### config.mk
export PLATFORM = asap7
export DESIGN_NAME = r2000_divider
export DESIGN_NICKNAME = d
export VERILOG_FILES = /design/src/rtl/r2000_divider_pkg.sv /design/src/rtl/r2000_divider.sv
export SDC_FILE = /design/constraint.sdc
export NUM_CORES = 1
export LEC_CHECK = 0
export ABC_AREA = 1
export BUFFER_PORTS_ARGS = -buffer_cell BUFx2_ASAP7_75t_R
export CAP_MARGIN = 40
export CORE_UTILIZATION = 45
export CORNER = TC
export CTS_CLUSTER_DIAMETER = 15
export CTS_CLUSTER_SIZE = 10
export DETAILED_ROUTE_END_ITERATION = 10
export HOLD_SLACK_MARGIN = 8.0
export SYNTH_ARGS = -nofsm -noshare
export SYNTH_HDL_FRONTEND = slang
export SYNTH_SLANG_ARGS = --single-unit
export TNS_END_PERCENT = 1
### constraint.sdc
# times in ps, capacitances in fF
create_clock -name clk_i -period 1063 [get_ports clk_i]
set_input_delay 212.6 -clock clk_i [delete_from_list [all_inputs] [get_ports clk_i]]
set_output_delay 212.6 -clock clk_i [all_outputs]
set_load 3 [all_outputs]
### src/rtl/r2000_divider_pkg.sv
// Shared r2000 definitions used by the multiply/divide unit: datapath width,
// logic level names and the divider sequencer states.
package r2000_divider_pkg;

    // Native r2000 operand width.
    localparam int R2000_DW = 32;

    // Named logic levels for control strobes.
    localparam logic HIGH = 1'b1;
    localparam logic LOW  = 1'b0;

    // Divider sequencer states: wait for a request, iterate, sign-fix and publish.
    typedef enum logic [1:0] {
        IDLE = 2'd0,
        DIV  = 2'd1,
        FIX  = 2'd2
    } div_state_t;

endpackage

### src/rtl/r2000_divider.sv
// Sequential restoring divider for DIV / DIVU.
// It retires one quotient bit per clock. Signed operands are reduced to
// magnitudes on entry, and the result signs are restored in a single fixup
// cycle. The results go to LO (quotient) and HI (remainder).
module r2000_divider
    import r2000_divider_pkg::*;
#(
    parameter int DW = R2000_DW
) (
    input  logic          clk_i,
    input  logic          rst_i,
    input  logic          start_i,
    input  logic          sign_i,
    input  logic [DW-1:0] dividend_i,
    input  logic [DW-1:0] divider_i,
    output logic [DW-1:0] quotient_o,
    output logic [DW-1:0] remainder_o,
    output logic          write_o,
    output logic          ready_o
);

    localparam int CW = $clog2(DW + 1);

    // Two's-complement negate when requested. The same helper serves operand
    // magnitude extraction and result sign fixup. The most negative value
    // maps onto itself, which gives the natural wrap for 0x80000000 / -1.
    function automatic logic [DW-1:0] neg_if(input logic [DW-1:0] v, input logic neg);
        return neg ? ((~v) + DW'(1)) : v;
    endfunction

    div_state_t    state;
    logic [DW-1:0] dvs_q;     // divisor magnitude
    logic [DW-1:0] rem_q;     // partial remainder
    logic [DW-1:0] quo_q;     // dividend bits shifting out, quotient bits shifting in
    logic [CW-1:0] cnt_q;     // remaining iterations
    logic          qneg_q;    // quotient must be negated in FIX
    logic          rneg_q;    // remainder must be negated in FIX

    // Operand signs only matter in signed mode.
    logic dvd_neg;
    logic dvs_neg;
    assign dvd_neg = sign_i & dividend_i[DW-1];
    assign dvs_neg = sign_i & divider_i[DW-1];

    // Restoring step. The partial remainder stays below the divisor, so the
    // shifted value is below twice the divisor. Because of this, bit DW of
    // the DW+1-bit difference is an exact borrow flag. With a zero divisor
    // nothing ever borrows: the quotient fills with ones and the remainder
    // collects the dividend magnitude.
    logic [DW:0] shifted;
    logic [DW:0] trial;
    logic        borrow;
    assign shifted = {rem_q, quo_q[DW-1]};
    assign trial   = shifted - {1'b0, dvs_q};
    assign borrow  = trial[DW];

    // Sequencer and datapath registers; results are only touched in FIX.
    always_ff @(posedge clk_i or posedge rst_i) begin
        if (rst_i) begin
            state       <= IDLE;
            dvs_q       <= '0;
            rem_q       <= '0;
            quo_q       <= '0;
            cnt_q       <= '0;
            qneg_q      <= LOW;
            rneg_q      <= LOW;
            quotient_o  <= '0;
            remainder_o <= '0;
            write_o     <= LOW;
            ready_o     <= HIGH;
        end else begin
            case (state)
                IDLE: begin
                    write_o <= LOW;
                    if (start_i) begin
                        dvs_q   <= neg_if(divider_i, dvs_neg);
                        quo_q   <= neg_if(dividend_i, dvd_neg);
                        rem_q   <= '0;
                        qneg_q  <= dvd_neg ^ dvs_neg;
                        rneg_q  <= dvd_neg;
                        cnt_q   <= CW'(DW);
                        ready_o <= LOW;
                        state   <= DIV;
                    end
                end
                DIV: begin
                    rem_q <= borrow ? shifted[DW-1:0] : trial[DW-1:0];
                    quo_q <= {quo_q[DW-2:0], ~borrow};
                    cnt_q <= cnt_q - CW'(1);
                    if (cnt_q == CW'(1)) begin
                        state <= FIX;
                    end
                end
                FIX: begin
                    quotient_o  <= neg_if(quo_q, qneg_q);
                    remainder_o <= neg_if(rem_q, rneg_q);
                    write_o     <= HIGH;
                    ready_o     <= HIGH;
                    state       <= IDLE;
                end
                default: begin
                    state <= IDLE;
                end
            endcase
        end
    end

endmodule

==> run summary, run 1 <==
The flow ran to the end, and the final reports show no timing, DRC or antenna violations. The number of DRC violations after detailed routing came out at 0. Post-CTS timing repair inserted 0 buffers for setup. The global-route wire length before repair came out at 7378 um. The maximum operating frequency is 1777 MHz. The sequential share of the synthesized area is 30.64%. The most common cell in the netlist is INVx1. The routability congestion estimate is 0.5993. The sum of overflow across all layers after global routing is 0. By area the synthesized netlist is led by DFFASRHQNx1, OAI21x1, NOR2x1.

The layout has approximately 2700 filler cells. The area of the mapped netlist is 212.8 um^2. CTS saw 172 sinks. The horizontal die dimension is ~24 um.

After clock tree synthesis, the clock-pin slew on the worst setup and hold paths is 14 ps. In this run, the number of DRC markers left after iteration 0 of detailed routing was 349. The fraction of post-synthesis cell area in the top cell type by area is 30.64%. The post-synthesis cell count came out at 1725. The total power density per cell area came out at about 1600 mW/mm^2. The transition at the pin with the smallest max-transition slack came out at 257.2 ps.

The first detailed-routing pass took 4 iterations. The number of cell rows came out at 80. The flop and latch count out of synthesis is 172.

The H-tree depth is 4. The total number of yosys warnings came out at 1. Setup violations remaining at the end of the flow were counted as 0. The combinational fraction of design power is under 10%. The top fanout value on the critical path came out at 34. The area overhead of the layout relative to synthesis is 12.01%.

After layout, the worst path uses 52.95% of the clock period. The critical path in this run is classified as flop to flop. The hold violation total from the final report came out at 0. The number of buffers added on ports is ~130. Data on the critical path arrives at its endpoint at ~620 ps. The antenna diode count is 0. Ranked by instance count, the synthesized netlist is headed by INVx1, NOR2x1, AO21x1. The die area came out at ~560 um^2. The post-layout instance area came out at approximately 240 um^2. The total track usage is 10.32%.

The detail-routed net length per standard cell is 2.205 um. The number of vias after detailed routing came out at about 15000. The internal portion of total power is 258.0 uW.

The net switching share of the total power is roughly 30%. The count of boundary I/O pins is 134. Setup repair after global routing left no endpoint under its margin. The total number of nets in the final design came out at 2067. Summing all flip-flop and latch instances after layout gives 65.20 um^2.

The clock tree from TritonCTS is built. The worst hold slack after final layout is 62.56 ps. The combined area of the multi-input logic cells is 130.0 um^2. The worst setup path is captured at a flop.

The average vias per placed instance is 6.928. Measured along the y axis, the die boundary spans 23.74 um. The root buffer cell chosen for the clock tree is BUFx8.

The source-to-sink clock delay at the later pin of the worst-skew pair came out at around 80 ps. The static leakage power is between 200 and 250 nW. The placed wire-length estimate came out at 3824 um. The relative contribution of the clock network to total power came out at 56.1%. Summing all placed instances gives a cell area of 230.8 um^2. The total count of max-transition violations in the final report came out at 0. The path class of the tightest hold or removal check is flop to flop. The net switching power is around 110 uW.

The initial core utilization is between 40% and 50%. The post-detailed-route count of antenna-violating nets came out at 0. The sequential share of power is 34.1%.

The maximum ir drop on the vdd rail came out at 1039 uV. The number of hold-repair buffers added at the cts stage is 0. The count of cell types in the netlist came out at 41.

In the final layout, the share of cells above drive strength 1 is 23.18%. The clock arrives with between 6 and 7 ps of skew. The normalized max-slew margin came out at around 20%.

The launching element type of the critical path is a flop. The largest area contributor in the synthesized netlist is DFFASRHQNx1. STA puts the critical path data required time at between 1000 and 1500 ps. The main flop type after synthesis is DFFASRHQNx1. The total negative slack is 0 ps. The area of the placeable core is 468.9 um^2. The total routed wirelength is around 4800 um. The number of buffers created by CTS is 17.

The number of resized instances in the post-cts repair step came out at 0. Entering global routing, the biggest net connects 92 pins. The deepest clock path buffer count came out at 2. The share of async-settable or async-resettable flops after synthesis came out at 100.0%. The number of global-route vias before repair came out at about 13000. A synthesized cell averages 0.1233 um^2. The tool flagged a number of max-cap violations equal to 0.

The worst path needs 562.9 ps of the cycle, external delays included.
-- cells in the final DEF, fill, tap and decap left out, types with 75 or more instances in the layout --
| master | instances |
|---|---|
| AO21x1 | 187 |
| AOI21x1 | 75 |
| AND2x2 | 90 |
| BUFx2 | 133 |
| NAND2x1 | 152 |
| XOR2x2 | 101 |
| OAI21x1 | 177 |
| DFFASRHQNx1 | 172 |
| INVx1 | 272 |
| NOR2x1 | 203 |
| TIEHIx1 | 172 |
-- worst paths after layout --
| kind | start | endpoint | slack (ps) | depth (start not counted) |
|---|---|---|---|---|
| setup / recovery | state[1] | rem_q[14] | 500 | 7 |
| hold / removal | quo_q[16] | quo_q[16] | 63 | 1 |
| setup reg to reg | state[1] | rem_q[14] | 500 | 7 |
| hold reg to reg | quo_q[16] | quo_q[16] | 63 | 1 |
| max in group asynchronous | rst_i | ready_o | 670 | 3 |
| min in group asynchronous | rst_i | quotient_o[15] | 171 | 2 |
-- kinds of logic (layout without fill, tap and decap cells) --
group | after synthesis | count (layout) | share of synthesized area (%)
AO/OA/AOI/OAI | 487 | 487 | 24.10
XOR/XNOR | 149 | 149 | 11.25
adder cells (fa/ha/maj) | 2 | 2 | 0.1576
buffers and inverters | 341 | 455 | 8.257
flip-flops | 172 | 172 | 30.64
other | 1 | 172 | 0.02056
AND/OR/NAND/NOR | 573 | 573 | 25.57
-- power groups by stage --
stage | Sequential (mW) | Clock [mW] | Combinational (mW)
after floorplan | 0.130 | 0 | 0.0267
after global placement | 0.129 | 0 | 0.0361
after detailed placement | 0.129 | 0 | 0.0364
after CTS | 0.126 | 0.211 | 0.0364
after global routing | 0.126 | 0.217 | 0.0387
final | 0.126 | 0.208 | 0.0363
-- critical path, cell delays in order (launching register included) --
cell and delay [ps]:
DFFASRHQNx1 86, INVx1 61, NOR2x1 32, AO21x1 104, INVx2 101, BUFx3 79
NAND2x1 27, OAI21x1 14
-- layout make-up --
class	count	area share, %
tie	172	3.157
timing repair buffer	143	4.631
tap	160	1.958
inverter	281	5.225
multi-input combinational	1211	54.53
clock inverter	13	0.8259
clock buffer	18	2.313
sequential	172	27.36
-- per-stage QoR --
stage / setup slack (ps) / power (mW) / instances / utilization [%]
6_report: 500.1 / 0.3702 / 2170 / 50.82
5_1_grt: 482.6 / 0.3821 / 2170 / 50.82
4_1_cts: 507.9 / 0.3734 / 2170 / 50.82
3_5_place_dp: 450.1 / 0.1653 / 2139 / 49.23
3_3_place_gp: 454.6 / 0.1650 / 2138 / 49.14
2_1_floorplan: 196.7 / 0.1563 / 1896 / -
-- routing by layer --
layer / GRT usage (%) / vias up / routed length [um]
M4: 2.455 / 72 / 379
M6: 0 / 0 / 0
M2: 29.12 / 8409 / 2297
M7: 0 / - / 0
M3: 17.50 / 696 / 2011
M5: 2.096 / 0 / 97
M1: - / 5857 / -
-- registers in the layout (all words and copies together) (netlist names) --
name and cells:
cnt_q 6, dvs_q 32, qneg_q 1, quo_q 32, quotient_o 32, ready_o 1, rem_q 32, remainder_o 32
rneg_q 1, state 2, write_o 1
Power figures use the tool's default switching activity.
==> inputs of run 2 (changes only) <==
Settings changed: ABC_AREA 1 to 0, PLACE_DENSITY set to 0.65.
Clock period 1063 ps to 518 ps, I/O delays scaled along.
==> run 2 against run 1 <==
Power up 73%. Worst setup slack worse by 470 ps. Synthesized cell count is 20% lower. Final cell count is 16% lower. Highest routed layer unchanged. Critical path depth rose by 7. Worst hold slack lost 21 ps.
==> run summary, run 2 <==
The instance count along the most critical hold path was 3 (+2). The most common cell in the netlist is AO21x1. By area the synthesized netlist is led by DFFASRHQNx1, XNOR2x2, AO21x1.

The placed wire-length estimate came to 3224 um (-16%). The area overhead of the layout relative to synthesis came out at 13.48%. Leaving out fill and tap cells, the most frequent cells in the layout are AO21x1, DFFASRHQNx1, TIEHIx1, BUFx2, INVx1. The share of async-settable or async-resettable flops after synthesis is 100.0% (unchanged). The number of global-route vias before repair is 11890 (-12%).

The final-report setup violation count is 0 (unchanged). The critical path starts at dvs_q[0]. The routability congestion estimate is 0.5945 (-0.80%). The sum of overflow across all layers after global routing is 0 (unchanged). The maximum clock skew at final layout is 6.419 ps (-0.4476 ps).

In this run the critical register-to-register path is captured at rem_q[20]. The maximum ir drop on the vdd rail is 1868 uV (+80%). The minimum setup slack among reg-to-reg paths is 30 ps (-470 ps). The number of hold-repair buffers added at the cts stage is 0 (unchanged).

The post-detailed-route count of antenna-violating nets is 0 (unchanged). The flop and latch count out of synthesis came out at 172 (unchanged). The number of violations of the max-capacitance limit is 0 (unchanged). The launching element type of the critical path is a flop. The maximum number of pins on one net before global-route repair is 80 (-13%). The fraction of post-synthesis cell area in the top cell type by area is 35.10% (+4.5 points).

The total track usage was 9.983% (-0.34 points). The share of the clock period used by the worst path after layout is 94.12% (+41 points). The share of layout cells above drive strength 1 is 39.76% (+17 points). The kind of end point of the critical path is a flop.

The area of the mapped netlist is 185.8 um^2 (-13%). The origin of the worst min-delay path is divider_i[29]. The horizontal die dimension is 22.32 um (-6.0%).

The total iterations of the first detailed-routing run was 6 (+2). The vertical extent of the die came out at 22.32 um (-6.0%). The die area is 498.0 um^2 (-12%). The most used flip-flop cell after synthesis is DFFASRHQNx1. The number of buffers created by CTS is 17 (unchanged). The transition at the pin with the smallest max-transition slack is 243.4 ps (-13.75 ps). The initial core utilization is 45.91% (+0.54 points).

The total routed wirelength is 4139 um (-14%). The static leakage power came out at 203.5 nW (-7.5%). The H-tree depth came out at 4 (unchanged).

The number of cell rows is 74 (-7.5%). The count of boundary I/O pins came out at 134 (unchanged). The total count of max-transition violations in the final report came out at 0 (unchanged). The area of the placeable core is 404.6 um^2 (-14%). The library cell used most frequently in the layout, excluding fill and tap cells, is AO21x1. The number of DRC violations after detailed routing was 0 (unchanged).

The post-CTS setup-driven buffer insertion count came out at 0 (unchanged). The total number of nets in the final design came out at 1726 (-16%). The clock sink total came out at 172 (unchanged). The number of resized instances in the post-cts repair step is 0 (unchanged). The antenna diode count came out at 0 (unchanged). The maximum operating frequency is 2051 MHz (+15%). The total number of yosys warnings is 1 (unchanged). The worst register-to-register path begins at dvs_q[0]. The initial detailed-routing violation count is 314 (-10%).

The global-route wire length before repair came out at 6426 um (-13%). The detail-routed net length per standard cell came to 2.277 um (+3.2%). The class of the most critical hold timing path is input pin to flop. The total negative slack came to 0 ps (unchanged). The number of placed instances with taps included is 1786 (-17%).

Setup repair after global routing left no endpoint under its margin. The normalized max-slew margin is 23.93% (+4.3 points). The deepest clock path buffer count came out at 2 (unchanged). The average vias per placed instance is 7.525 (+8.6%).

The number of non-filler instances in the completed layout was 1818 (-16%). The number of vias after detailed routing was 13680 (-9.0%). The post-synthesis cell count is 1372 (-20%). The hold violation total from the final report came to 0 (unchanged).

The count of cells along the worst register-to-register path is 14 (+7). The run finished with clean final reports. The minimum period implied by the final worst setup slack is 487.6 ps (-75.34 ps). CTS placed an instance of BUFx4 at the clock tree root. The arrival time of the worst setup path came out at 565 ps (-55 ps).

For hold timing, the worst endpoint is dvs_q[29]. The average instance area after synthesis was 0.1354 um^2 (+9.8%). TritonCTS built the clock tree.

The source-to-sink clock delay at the later pin of the worst-skew pair is 88 ps (+7 ps). The top fanout value on the critical path is 13 (-62%). The biggest area contributor in the post-synthesis netlist is DFFASRHQNx1. The required arrival time at the worst endpoint is 596 ps (-525 ps). The sequential share of the synthesized area came to 35.10% (+4.5 points).

The number of buffers added on ports is 133 (unchanged). The total power density per cell area came out at 3037 mW/mm^2 (+96%). The setup path with the least slack is of type flop to flop. Ranked by instance count, the synthesized netlist is headed by AO21x1, DFFASRHQNx1, INVx1. The clock-pin slew of the registers on the worst-case setup and hold paths came out at 18 ps (+4 ps). The count of cell types in the netlist came out at 35 (-15%).
-- run 2: cell types whose count changed in the layout (fill, tap and decap cells not counted), moves of 26 or more --
cell,change
INVx1,-151
OR2x2,+26
XOR2x2,-43
XNOR2x2,+68
AOI21x1,-66
OA21x2,+62
AO32x1,+33
BUFx3,+36
NAND2x1,-95
AND3x1,+29
NOR2x1,-192
OAI21x1,-139
AND2x2,+29
-- run 2: how the worst max path moves through the flow --
stage	to	slack, ps	depth (start not counted)
global route	rem_q[12]	17	13
finish	rem_q[20]	30	14
detailed placement	dvs_q[28]	4	11
CTS	rem_q[20]	34	14
global placement	dvs_q[28]	5	11
floorplan	dvs_q[28]	8	10
-- run 2: critical path: stages (launching register included) --
cell and delay [ps]:
DFFASRHQNx1 59, INVx1 20, NAND2x1 19, FAx1 33, INVx1 15, OA211x2 33, OA31x2 31, AO21x1 29
AO211x2 43, AND4x1 41, AO211x2 32, BUFx3 30, AND2x2 25, XNOR2x2 33, AO32x1 31
-- run 2: routing by layer --
metal	wire length (um)	GRT usage [%]	vias up
M7	0	0	-
M3	1708	16.54	791
M2	1911	27.82	7688
M6	0	0	0
M4	420	2.966	78
M1	-	-	5124
M5	99	2.220	0
-- run 2: per-stage QoR --
step | hold WS, ps | area (um^2) | power (mW) | util (%) | setup slack [ps]
6_report | 41.11 | 210.8 | 0.6403 | 52.10 | 30.45
5_1_grt | 37.22 | 210.8 | 0.6599 | 52.10 | 16.74
4_1_cts | 37.66 | 210.8 | 0.6439 | 52.10 | 33.75
3_3_place_gp | 65.99 | 205.4 | 0.3189 | 50.76 | 5.415
3_5_place_dp | 66.88 | 205.4 | 0.3194 | 50.76 | 4.025
2_1_floorplan | 60.79 | 193.3 | 0.2999 | - | 8.245
-- run 2: report_power, final --
| part | internal (mW) | switching, mW |
|---|---|---|
| registers | 0.244 | 0 |
| logic | 0.0311 | 0.0375 |
| clock network | 0.163 | 0.165 |
-- run 2: cell families (layout without fill, tap and decap cells) --
group           count (synthesis)  count (layout)  synth area share, %
flops                         172             172                35.10
xor+xnor                      172             172                14.85
compound gates                435             435                24.64
buf+inv                       206             333                6.169
other cells                     1             172              0.02355
fa+ha+maj                      18              18                1.311
simple gates                  368             368                17.90
-- run 2: final cells by class --
class / count / area (um^2)
fillers: 2206 / 193.8
flip-flops and latches: 172 / 65.20
well taps: 148 / 4.316
clock inverters: 13 / 1.720
inverters: 122 / 5.380
tie cells: 172 / 7.523
repair buffers: 179 / 13.89
multi-input cells: 993 / 109.1
clock buffers: 19 / 3.718
==> inputs of run 3 (changes only) <==
Clock period 518 ps to 580 ps, I/O delays scaled along.
==> run 3 against run 2 <==
Final cell count fell by 1.4%. Worst setup slack improved by 29 ps. Power fell by 10%. Die area did not move. Final area fell by 1.2%. Register-to-register slack improved by 29 ps. First-iteration DRC count rose by 16%. Clock power fell by 9.5%. Via count rose by 0.17%. Worst hold slack improved by 11 ps. Critical path depth fell by 1. Critical endpoint is now rem_q[3].
==> run summary, run 3 (same netlist as run 2, synthesis figures left out) <==
The number of violations of the max-capacitance limit is 0 (unchanged). The maximum number of pins on one net before global-route repair came out at 78 (-2.5%). The largest incremental delay on the critical path is 73 ps (+14 ps). Walking the worst path, the cells encountered are INVx1 -> NAND2x1 -> FAx1 -> INVx1 -> OA211x2 -> OA31x2 -> AO21x1 -> AO211x2 -> NAND3x1 -> AO211x2 -> AND3x1 -> XNOR2x2 -> AO32x1.

The family of cells with the greatest summed delay on the critical path is compound AO/OA/AOI/OAI gates. The number of vias after detailed routing came to 13700 (+0.17%). The number of global-route vias before repair came to 11650 (-2.0%).

The number of buffers added on ports was 133 (unchanged). The net switching power came out at 173.0 uW (-15%). The average vias per placed instance was 7.647 (+1.6%). The post-detailed-route count of antenna-violating nets came out at 0 (unchanged). The vertical extent of the die was 22.32 um (unchanged). The routability congestion estimate is 0.5918 (-0.45%). The commonest non-fill, non-tap cell in the layout is AO21x1.

The post-CTS setup-driven buffer insertion count is 0 (unchanged). The total count of max-transition violations in the final report came out at 0 (unchanged). The global-route wire length before repair is 6397 um (-0.45%). The net switching share of the total power was 30.02% (-1.6 points). The H-tree depth came out at 4 (unchanged). Leaving out fill and tap cells, the most frequent cells in the layout are AO21x1, DFFASRHQNx1, TIEHIx1, BUFx2, INVx1. The number of cell rows came to 74 (unchanged). The deepest clock path buffer count came out at 2 (unchanged).

The top fanout value on the critical path is 25 (+12). The area of the placeable core is 404.6 um^2 (unchanged). The relative contribution of the clock network to total power came out at 51.6% (+0.5 points). The maximum clock skew at final layout is 7.537 ps (+1.118 ps). The run finished with clean final reports. STA classifies the critical path endpoint as a flop. The post-layout instance area is 208.3 um^2 (-1.2%). Setup repair after global routing left no endpoint under its margin.

The share of the clock period used by the worst path after layout came out at 89.68% (-4.4 points). The total number of nets in the final design came out at 1700 (-1.5%). The required arrival time at the worst endpoint came out at 660 ps (+64 ps).

The count of buffering cells on the critical path with inverters included came to 2 (-1). The source-to-sink clock delay at the later pin of the worst-skew pair is 90 ps (+2 ps). The path class of the tightest hold or removal check is input pin to flop. The number of hold-repair buffers added at the cts stage came out at 0 (unchanged). The antenna diode count came out at 0 (unchanged).

The count of boundary I/O pins came out at 134 (unchanged). The horizontal die dimension came out at 22.32 um (unchanged). The clock-pin slew of the registers on the worst-case setup and hold paths is 18 ps (about the same). In this run the critical register-to-register path is launched from dvs_q[0].

The detailed-routed wire length on M4 came out at 436 um (+3.8%). The most critical setup path has its startpoint at dvs_q[0]. The placed wire-length estimate came out at 3207 um (-0.52%).

The sum of overflow across all layers after global routing is 0 (unchanged). The detail-routed net length per standard cell is 2.307 um (+1.4%). The total power density per cell area was 2767 mW/mm^2 (-8.9%). The total track usage came out at 9.959% (-0.024 points). The initial detailed-routing violation count came out at 365 (+16%). The path type of the worst setup path is flop to flop.

The maximum ir drop on the vdd rail came out at 1349 uV (-28%). The share of layout cells above drive strength 1 is 38.81% (-0.95 points). The die area came to 498.0 um^2 (unchanged). The normalized max-slew margin is 22.17% (-1.8 points). TritonCTS built the clock tree. The arrival time of the worst setup path is 600 ps (+34 ps). The placed instance area was 203.0 um^2 (-1.2%). The combinational fraction of design power is 10.6% (about the same). In this run the most critical hold path is launched from divider_i[29]. The total routed wirelength is 4135 um (about the same). The number of DRC violations after detailed routing came out at 0 (unchanged). The minimum period implied by the final worst setup slack came out at 520.1 ps (+32.57 ps). The total iterations of the first detailed-routing run came out at 4 (-2). The number of buffers created by CTS came out at 17 (unchanged).

The hold violation total from the final report came to 0 (unchanged). The initial core utilization came out at 45.91% (unchanged). The internal portion of total power came to 403.2 uW (-7.9%). The maximum operating frequency is 1923 MHz (-6.3%).

The total negative slack came out at 0 ps (unchanged). The routed length on M2 is 1890 um (-1.1%). The total length of routed M3 wires is 1706 um (-0.12%). The minimum setup slack among reg-to-reg paths came out at 60 ps (+29 ps). The launching element type of the critical path is a flop. The root cell of the clock tree is BUFx4. The sequential share of power is 37.9% (-0.2 points).

From synthesis to final layout, the design area changed by 12.16%. The static leakage power came out at 198.4 nW (-2.5%). The fill cell instance count of the final layout is 2177 (-1.3%). Among all stages on the critical path, the largest delay is contributed by AO211x2.

The transition at the pin with the smallest max-transition slack is 249.0 ps (+5.612 ps). The final-report setup violation count is 0 (unchanged). The number of resized instances in the post-cts repair step came out at 0 (unchanged). The clock sink total was 172 (unchanged).
-- run 3: per-layer routing --
layer	up-vias	global-route usage [%]	part of all wire, %
M4	84	2.958	11
M2	7693	27.94	46
M5	4	2.557	2.4
M3	848	16.12	41
M6	2	0	0
M7	-	0	0
M1	5073	-	-
-- run 3: path summary, 6_finish.rpt --
kind / end / depth (start not counted)
max in group asynchronous: dvs_q[5] / 3
worst max register to register: rem_q[3] / 13
worst min register to register: quo_q[11] / 1
worst min-delay path: dvs_q[29] / 3
min in group asynchronous: quotient_o[11] / 2
worst max-delay path: rem_q[3] / 13
-- run 3: power groups by stage --
stage	clock [mW]	sequential, mW	combinational [mW]
after global routing	0.312	0.218	0.0644
after CTS	0.301	0.218	0.0608
final	0.297	0.218	0.0608
after global placement	0	0.224	0.0603
after detailed placement	0	0.224	0.0608
after floorplan	0	0.224	0.0435
-- run 3: stage by stage --
stage               std cells  hold slack [ps]  worst slack, ps  power (mW)  util (%)
floorplan                1543            60.79            57.85      0.2678         -
global placement         1760            66.06            32.33      0.2842     50.17
detailed placement       1760            66.94            28.08      0.2847     50.17
CTS                      1792            48.25            62.79      0.5797     51.50
global route             1792            47.40            44.53      0.5942     51.50
finish                   1792            52.13            59.88      0.5764     51.50
-- run 3: layout make-up --
type                            count  area [um^2]  share of cell area [%]
Timing Repair Buffer              153        11.50                   5.521
Inverter                          122        5.380                   2.582
Multi-Input combinational cell    993        109.1                   52.34
Sequential cell                   172        65.20                   31.29
Tie cell                          172        7.523                   3.611
Clock inverter                     10        1.166                  0.5598
Clock buffer                       22        4.199                   2.015
Tap cell                          148        4.316                   2.071
-- run 3: worst min-delay path, delay by kind of cell --
kind / cells / cell delay, ps
AOI/OAI and AO/OA: 2 / 23
buffers and inverters: 1 / 17
